$ cat config.mk
export PLATFORM = ihp-sg13g2
export DESIGN_NAME = adder_arbiter
export DESIGN_NICKNAME = d
export VERILOG_FILES = /design/src/rtl/adder_arbiter_pkg.sv /design/src/rtl/adder_arbiter_core.sv /design/src/rtl/adder_arbiter.sv
export SDC_FILE = /design/constraint.sdc
export NUM_CORES = 1
export LEC_CHECK = 0
export BUFFER_PORTS_ARGS = -buffer_cell sg13g2_buf_2
export CORE_AREA = 20 20 126 129
export CTS_BUF_LIST = sg13g2_buf_16
export CTS_CLUSTER_SIZE = 8
export DETAILED_ROUTE_END_ITERATION = 8
export DIE_AREA = 0 0 146 149
export GPL_TIMING_DRIVEN = 0
export PLACE_DENSITY_LB_ADDON = 0.3
export SLEW_MARGIN = 10
export SYNTH_ARGS = -nofsm -noshare
export SYNTH_HDL_FRONTEND = slang
export SYNTH_SLANG_ARGS = --single-unit
$ cat constraint.sdc
create_clock -name clock -period 1.38 [get_ports clock]
set_clock_uncertainty 0.1 [all_clocks]
set_input_delay 0.069 -clock clock [delete_from_list [all_inputs] [get_ports clock]]
set_output_delay 0.069 -clock clock [all_outputs]
set_load 0.02 [all_outputs]
$ cat src/rtl/adder_arbiter_pkg.sv
// Shared definitions for the round-robin shared-adder arbiter.
package adder_arbiter_pkg;

  // Default sizing of the arbiter and its adder.
  localparam int unsigned DEF_N_REQ = 4;
  localparam int unsigned DEF_WIDTH = 8;
  localparam int unsigned DEF_ID_W  = 2;

  // Arbiter FSM states; encoding matches the legacy 2-bit state values.
  typedef enum logic [1:0] {
    S_IDLE = 2'd0,
    S_EXEC = 2'd1,
    S_RESP = 2'd2
  } arb_state_t;

endpackage : adder_arbiter_pkg

$ cat src/rtl/adder_arbiter_core.sv
// Combinational unsigned adder producing a WIDTH-bit sum and carry-out.
module adder_core
  import adder_arbiter_pkg::*;
#(
  parameter int unsigned WIDTH = DEF_WIDTH
) (
  input  logic [WIDTH-1:0] a,
  input  logic [WIDTH-1:0] b,
  output logic [WIDTH-1:0] sum,
  output logic             cout
);

  logic [WIDTH:0] w_full;

  // Full WIDTH+1-bit sum so the top bit is the carry-out.
  always_comb begin
    w_full = {1'b0, a} + {1'b0, b};
  end

  assign sum  = w_full[WIDTH-1:0];
  assign cout = w_full[WIDTH];

endmodule : adder_core

$ cat src/rtl/adder_arbiter.sv
// Round-robin arbiter sharing one registered adder between N_REQ requesters.
module adder_arbiter
  import adder_arbiter_pkg::*;
#(
  parameter int unsigned N_REQ = DEF_N_REQ,
  parameter int unsigned WIDTH = DEF_WIDTH,
  parameter int unsigned ID_W  = DEF_ID_W
) (
  input  logic                   clock,
  input  logic                   reset,
  input  logic [N_REQ-1:0]       req_valid,
  input  logic [N_REQ*WIDTH-1:0] req_a,
  input  logic [N_REQ*WIDTH-1:0] req_b,
  output logic [N_REQ-1:0]       req_ready,
  output logic                   rsp_valid,
  input  logic                   rsp_ready,
  output logic [ID_W-1:0]        rsp_id,
  output logic [WIDTH-1:0]       rsp_sum,
  output logic                   rsp_carry,
  output logic                   busy,
  output logic [7:0]             done_count
);

  arb_state_t        r_state;
  logic [ID_W-1:0]   r_last_grant;
  logic [WIDTH-1:0]  r_op_a;
  logic [WIDTH-1:0]  r_op_b;
  logic [ID_W-1:0]   r_op_id;
  logic              r_rsp_valid;
  logic [ID_W-1:0]   r_rsp_id;
  logic [WIDTH-1:0]  r_rsp_sum;
  logic              r_rsp_carry;
  logic [7:0]        r_done_count;

  logic              w_found;
  logic [ID_W-1:0]   w_win_id;
  logic [WIDTH-1:0]  w_sel_a;
  logic [WIDTH-1:0]  w_sel_b;
  logic [WIDTH-1:0]  w_sum;
  logic              w_cout;

  // Round-robin search: first valid requester starting just after the last grant.
  // The outer loop walks priority order; the inner loop turns the rotated
  // position back into a constant index so no variable bit-select is needed.
  always_comb begin
    w_found  = 1'b0;
    w_win_id = '0;
    for (int unsigned k = 1; k <= N_REQ; k++) begin
      for (int unsigned i = 0; i < N_REQ; i++) begin
        if (!w_found && req_valid[i] &&
            (i == ((32'(r_last_grant) + k) % N_REQ))) begin
          w_found  = 1'b1;
          w_win_id = ID_W'(i);
        end
      end
    end
  end

  // Operand mux selecting the winner's packed operand slices.
  always_comb begin
    w_sel_a = '0;
    w_sel_b = '0;
    for (int unsigned i = 0; i < N_REQ; i++) begin
      if (w_win_id == ID_W'(i)) begin
        w_sel_a = req_a[i*WIDTH +: WIDTH];
        w_sel_b = req_b[i*WIDTH +: WIDTH];
      end
    end
  end

  // One-hot grant, only offered while idle.
  always_comb begin
    req_ready = '0;
    if ((r_state == S_IDLE) && w_found) begin
      req_ready = N_REQ'(1) << w_win_id;
    end
  end

  adder_core #(
    .WIDTH (WIDTH)
  ) u_adder_core (
    .a    (r_op_a),
    .b    (r_op_b),
    .sum  (w_sum),
    .cout (w_cout)
  );

  // Arbiter FSM: accept a request, run the add, hold the response until taken.
  always_ff @(posedge clock or posedge reset) begin
    if (reset) begin
      r_state      <= S_IDLE;
      r_last_grant <= ID_W'(N_REQ - 1);
      r_op_a       <= '0;
      r_op_b       <= '0;
      r_op_id      <= '0;
      r_rsp_valid  <= 1'b0;
      r_rsp_id     <= '0;
      r_rsp_sum    <= '0;
      r_rsp_carry  <= 1'b0;
      r_done_count <= '0;
    end else begin
      case (r_state)
        S_IDLE: begin
          if (w_found) begin
            r_op_a       <= w_sel_a;
            r_op_b       <= w_sel_b;
            r_op_id      <= w_win_id;
            r_last_grant <= w_win_id;
            r_state      <= S_EXEC;
          end
        end
        S_EXEC: begin
          r_rsp_sum   <= w_sum;
          r_rsp_carry <= w_cout;
          r_rsp_id    <= r_op_id;
          r_rsp_valid <= 1'b1;
          r_state     <= S_RESP;
        end
        S_RESP: begin
          if (rsp_ready) begin
            r_rsp_valid  <= 1'b0;
            r_done_count <= r_done_count + 8'd1;
            r_state      <= S_IDLE;
          end
        end
        default: begin
          r_state <= S_IDLE;
        end
      endcase
    end
  end

  assign rsp_valid  = r_rsp_valid;
  assign rsp_id     = r_rsp_id;
  assign rsp_sum    = r_rsp_sum;
  assign rsp_carry  = r_rsp_carry;
  assign busy       = (r_state != S_IDLE);
  assign done_count = r_done_count;

endmodule : adder_arbiter

==> results of run 1 <==
per-stage QoR:
stage	instance area (um^2)	total power, mW
after floorplan	4410	4.36
after detailed placement	5390	5.13
after global routing	6050	7.05
after CTS	5890	6.56
final	6050	6.65
after global placement	5260	4.97
sequential cells by signal (all words and copies together), names as in the netlist:
name and flops:
done_count 8, r_op_a 8, r_op_b 8, rsp_sum 8, r_last_grant 2, r_op_id 2
r_state 2, rsp_id 2, rsp_carry 1, rsp_valid 1
critical path, cell delays in order, from the launching register on:
cell      delay, ns
dfrbpq_2       0.23
buf_1          0.10
nor3_1         0.04
o21ai_1        0.10
o21ai_1        0.06
buf_4          0.11
buf_8          0.09
a22oi_1        0.08
inv_1          0.04
a221oi_1       0.14
a21oi_1        0.10
layer usage:
layer   part of all wire [%]  vias to the layer above  wire length (um)  global-route usage, %
Metal1                     -                     1285                 -                      -
Metal2                    50                     1034              5290                   15.6
Metal3                    48                       30              5060                   11.1
Metal4                   1.8                        0               186                      0
Metal5                     0                        -                 0                      0
synth_stat cells (all sizes together):
cell type  count  area share [%]
dfrbpq        42              47
or2            6             1.2
nand3          5             1.0
buf           14             4.0
a221oi        20             6.6
mux2           4             1.6
a21oi         28             6.1
nor3           3            0.78
nand2b         4            0.82
nor2b          6             1.4
and2           5             1.0
inv           23             3.0
xnor2         16             5.3
a21o           1            0.29
o21ai         15             3.1
nand2         15             2.5
nand4          6             1.5
and3           4             1.2
xor2           6             2.0
nor2          32             5.3
a22oi         19             4.7
worst paths after layout:
check	start	to	cells past startpoint
worst max register to register	r_last_grant[0]	r_op_b[0]	10
worst min-delay path	req_b[26]	r_op_b[2]	3
worst min register to register	done_count[7]	done_count[7]	1
max in group asynchronous	reset	r_op_a[3]	4
worst max-delay path	r_last_grant[0]	r_op_b[0]	10
min in group asynchronous	reset	rsp_sum[6]	3
layout make-up:
| type | count | area [um^2] | area share, % |
|---|---|---|---|
| repair buffers | 130 | 1190 | 19.7 |
| inverters | 23 | 132 | 2.19 |
| plain buffers | 12 | 156 | 2.58 |
| flip-flops and latches | 42 | 2060 | 34.1 |
| clock buffers | 9 | 408 | 6.75 |
| multi-input cells | 195 | 2060 | 34.1 |
| clock inverters | 6 | 32.7 | 0.540 |
cell families (layout without fill, tap and decap cells):
| kind of cell | Yosys count | after routing | synth area share, % |
|---|---|---|---|
| simple gates | 86 | 86 | 16.7 |
| compound gates | 83 | 83 | 20.8 |
| flops | 42 | 42 | 46.7 |
| buf+inv | 37 | 180 | 7.00 |
| xor+xnor | 22 | 22 | 7.24 |
| mux | 4 | 4 | 1.65 |
timing repair:
| action | 4_1_cts | 5_1_grt |
|---|---|---|
| resized for setup | 9 | 14 |
| pin swaps | 2 | 15 |
| hold buffers | 1 | 0 |
| setup buffers | 3 | 14 |
| endpoints found under the hold margin | 1 | 0 |
| endpoints found under the setup margin | 11 | 17 |
power by group through the flow:
stage | logic, mW | clock network, mW | registers, mW
2_1_floorplan | 1.52 | 0 | 2.84
3_3_place_gp | 2.19 | 0 | 2.79
3_5_place_dp | 2.32 | 0 | 2.81
4_1_cts | 2.38 | 1.37 | 2.81
5_1_grt | 2.76 | 1.42 | 2.87
6_report | 2.49 | 1.35 | 2.80
==> summary.txt, run 1 <==
Worst setup path
  • Crit path required time: 1.31 ns
  • Crit path capture type: register
  • R2R setup slack: 0.07 ns
  • Kind of critical path: reg2reg
  • Startpoint Class: register
  • Critical path arrival: 1.24 ns
  • Crit path max fanout: 8

Timing
  • Hold slack: 0.0510 ns
  • Final hold violation count: 0
  • Slew Limit Fails: 0
  • Worst slew pin tran: 0.289 ns
  • Final WS setup: 0.0702 ns
  • Max-fanout violation count: 0
  • Achievable Freq: 0.763 GHz
  • Slew headroom: 88.5%
  • Setup violation total in the final timing report: 0
  • Setup TNS: 0 ns
  • Tmin final: 1.31 ns
  • Tcrit/Tclk final: 94.9%

Final layout
  • Most common cell after layout, fill and taps aside: buf_2
  • Final Non-Filler Cells: 417
  • Fin nets: 484
  • Share of post-route cells with drive strength above 1: 32.6%
  • Fill cell count: 655
  • Final Util: 54.1%
  • Commonest cells after routing, fill and taps aside: 101 x buf_2, 39 x dfrbpq_1, 32 x buf_1
  • N_diodes: 0
  • Area delta synth->final: 37.1%

Global route
  • Largest net degree at the start of global routing: 9
  • Vias in the first global route: 2436
  • First-pass GRT wire length: 15.7 mm
  • Initial antenna violation count: 0
  • All-Layer GR Usage: 6.54%
  • Total grt overflow: 0

Place
  • Buffers on Ports: 94
  • Placed cell count: 386
  • DP HPWL: 8.40 mm
  • Pre-CTS WS: -0.148 ns
  • GP Congestion: 0.613

Power and ir drop
  • Power share of the sequential group: 42.1%
  • Logic pwr share: 37.5%
  • Sw Ratio: 30.7%
  • Pwr dens: 1100 mW/mm^2
  • P_int: 4.61 mW
  • Static leakage: 359 nW
  • Max VDD drop: 8.79 mV
  • Switching power: 2.04 mW
  • Clock Power Share: 20.4%

Hold path
  • Hold Path Class: in2reg

Die
  • Die Height: 149 um
  • Total I/O pin count: 96
  • Total die area: 0.0218 mm^2
  • Tapcells: 0
  • Core Area: 0.0112 mm^2
  • Die width: 146 um
  • Starting density of the core: 39.4%
  • FP Rows: 28

Synth
  • Syn_nets: 345
  • Yosys warnings: 1
  • Cell count after synthesis: 274
  • Syn Area/Cell: 16.1 um^2
  • Distinct cell type count after synthesis: 30
  • Flops & latches, synth: 42
  • Seq/Total Area, Yosys: 46.7%
  • Cell Area, Synth: 0.00441 mm^2

CTS
  • Clock tree from TritonCTS: done
  • H-tree Lvls: 3
  • CTS Buf Count: 9
  • Root Driver: buf_16
  • Sink Count: 42
  • CTS max path bufs: 2
  • Worst-Skew Late Latency: 0.16 ns
  • Reg clk slew, reported paths: 0.02 ns

Drt
  • Drt first pass iters: 4
  • Residual DRC: 0
  • Wire per inst: 25.2 um
  • Iter 0 DRT Violations: 100
  • Vias per std cell: 5.63
  • Vias: 2349
  • DRT antenna net count: 0
  • Routed WL: 10.5 mm

Outcome
  • Outcome: complete, no violations

Run
  • Reported max-cap violation count: 0
Power figures use the tool's default switching activity.
==> run 2, diff against run 1 <==
--- a/config.mk
+++ b/config.mk
@@ -6,11 +6,11 @@
 export NUM_CORES = 1
 export LEC_CHECK = 0
 export BUFFER_PORTS_ARGS = -buffer_cell sg13g2_buf_2
-export CORE_AREA = 20 20 126 129
+export CORE_AREA = 20 20 110 149
 export CTS_BUF_LIST = sg13g2_buf_16
 export CTS_CLUSTER_SIZE = 8
 export DETAILED_ROUTE_END_ITERATION = 8
-export DIE_AREA = 0 0 146 149
+export DIE_AREA = 0 0 130 169
 export GPL_TIMING_DRIVEN = 0
 export PLACE_DENSITY_LB_ADDON = 0.3
 export SLEW_MARGIN = 10
==> summary.txt, run 2 (synthesis gave the netlist of run 1 again) <==
Drt
  • Routed WL: 10.7 mm
  • Drt first pass iters: 4
  • Iter 0 DRT Violations: 121
  • Residual DRC: 0
  • DRT antenna net count: 0
  • Vias per std cell: 5.76
  • Wire per inst: 25.8 um
  • Vias: 2390

CTS
  • CTS Buf Count: 9
  • CTS max path bufs: 2
  • Sink Count: 42
  • H-tree Lvls: 3
  • Clock tree from TritonCTS: done
  • Reg clk slew, reported paths: 0.02 ns
  • Root Driver: buf_16
  • Worst-Skew Late Latency: 0.16 ns

Power and ir drop
  • P_int: 4.60 mW
  • Clock Power Share: 20.3%
  • Power share of the sequential group: 41.7%
  • Sw Ratio: 31.0%
  • Max VDD drop: 6.21 mV
  • Static leakage: 362 nW
  • Pwr dens: 1100 mW/mm^2
  • Total power: 6.67 mW
  • Logic pwr share: 38.0%
  • Switching power: 2.07 mW

Final layout
  • Share of post-route cells with drive strength above 1: 32.0%
  • Final Util: 53.9%
  • Most common cell after layout, fill and taps aside: buf_2
  • Area delta synth->final: 37.0%
  • Commonest cells after routing, fill and taps aside: 99 x buf_2, 40 x dfrbpq_1, 32 x nor2_1
  • N_diodes: 0
  • Fin nets: 482
  • Final Non-Filler Cells: 415
  • Fill cell count: 657

Timing
  • Slew Limit Fails: 0
  • Tcrit/Tclk final: 95.8%
  • Tmin final: 1.32 ns
  • Worst slew pin tran: 0.284 ns
  • Slew headroom: 88.7%
  • Max-fanout violation count: 0
  • Achievable Freq: 0.756 GHz
  • Unrepaired setup endpoints after global routing: true
  • Setup violation total in the final timing report: 0
  • Final hold violation count: 0

Worst setup path
  • Crit path max fanout: 7
  • Startpoint Class: register
  • Kind of critical path: reg2reg
  • Worst reg2reg path startpoint: r_last_grant[0]
  • Critical path arrival: 1.26 ns
  • Crit path capture type: register
  • Crit path launch: r_last_grant[0]
  • Crit path required time: 1.32 ns

Die
  • Total I/O pin count: 96
  • Die width: 130 um
  • Tapcells: 0
  • FP Rows: 33
  • Die Height: 169 um
  • Total die area: 0.0220 mm^2
  • Core Area: 0.0112 mm^2
  • Starting density of the core: 39.4%

Hold path
  • HP Start: req_b[10]
  • Hold Path Class: in2reg

Global route
  • All-Layer GR Usage: 6.80%
  • First-pass GRT wire length: 16.3 mm
  • Initial antenna violation count: 0
  • Vias in the first global route: 2421
  • Largest net degree at the start of global routing: 9
  • Total grt overflow: 0

Place
  • GP Congestion: 0.592
  • DP HPWL: 8.61 mm
  • Placed cell count: 387
  • Buffers on Ports: 94

Run
  • Reported max-cap violation count: 0

Outcome
  • Outcome: complete, no violations
==> run 2: cell count changes in the layout (fill, tap and decap cells not counted), sizes merged <==
cell,delta
buf,-2
==> run 2: layout make-up <==
cell class	instances	area (um^2)	area share (%)
buffer	13	171	2.82
clock buffer	9	408	6.76
clock inverter	6	32.7	0.541
inverter	23	132	2.19
multi-input combinational	195	2060	34.1
sequential	42	2060	34.1
timing repair buffer	127	1170	19.4
==> run 2: power groups by stage <==
stage               Sequential, mW  Clock, mW  Combinational [mW]
finish                        2.78       1.35                2.53
global route                  2.85       1.41                2.80
CTS                           2.80       1.37                2.40
detailed placement            2.79          0                2.35
global placement              2.78          0                2.19
floorplan                     2.84          0                1.52
==> run 2: layer usage <==
metal / track usage (%) / routed length (um)
Metal5: 0 / 0
Metal4: 0 / 131
Metal3: 9.76 / 4400
Metal2: 18.7 / 6170
==> run 2: through the flow <==
step                      TNS (ns)  area, um^2  worst slack, ns  hold WS [ns]
after global routing       -0.0616        6040          -0.0357        0.0462
after floorplan                  0        4410            0.212        0.0501
after detailed placement     -1.29        5400           -0.191         0.124
final                            0        6040           0.0581        0.0466
after CTS                 -0.00292        5910         -0.00292        0.0309
after global placement       -3.04        5260          -0.0838         0.119
==> run 2: critical path, cell delays in order, from the launching register on <==
cell and delay (ns):
dfrbpq_2 0.22, buf_1 0.11, a21oi_2 0.06, nor3_2 0.14
nor2b_2 0.17, buf_1 0.16, a221oi_1 0.15, a21oi_1 0.10
==> run 2: timing repair <==
action,in CTS,in global routing
setup buffers,2,11
setup endpoints to repair,11,22
cloned,0,0
hold buffers,1,0
endpoints found under the hold margin,1,0
resized for setup,11,10
pin swaps,5,15
==> run 2: path summary, 6_finish.rpt <==
| kind | endpoint | slack (ns) | cells after the start |
|---|---|---|---|
| max | r_op_a[2] | 0.06 | 7 |
| min | r_op_b[2] | 0.05 | 3 |
| max reg2reg | r_op_a[2] | 0.06 | 7 |
| min reg2reg | done_count[7] | 0.18 | 1 |
| max in group asynchronous | r_op_b[6] | 0.45 | 5 |
| min in group asynchronous | rsp_sum[5] | 0.14 | 3 |
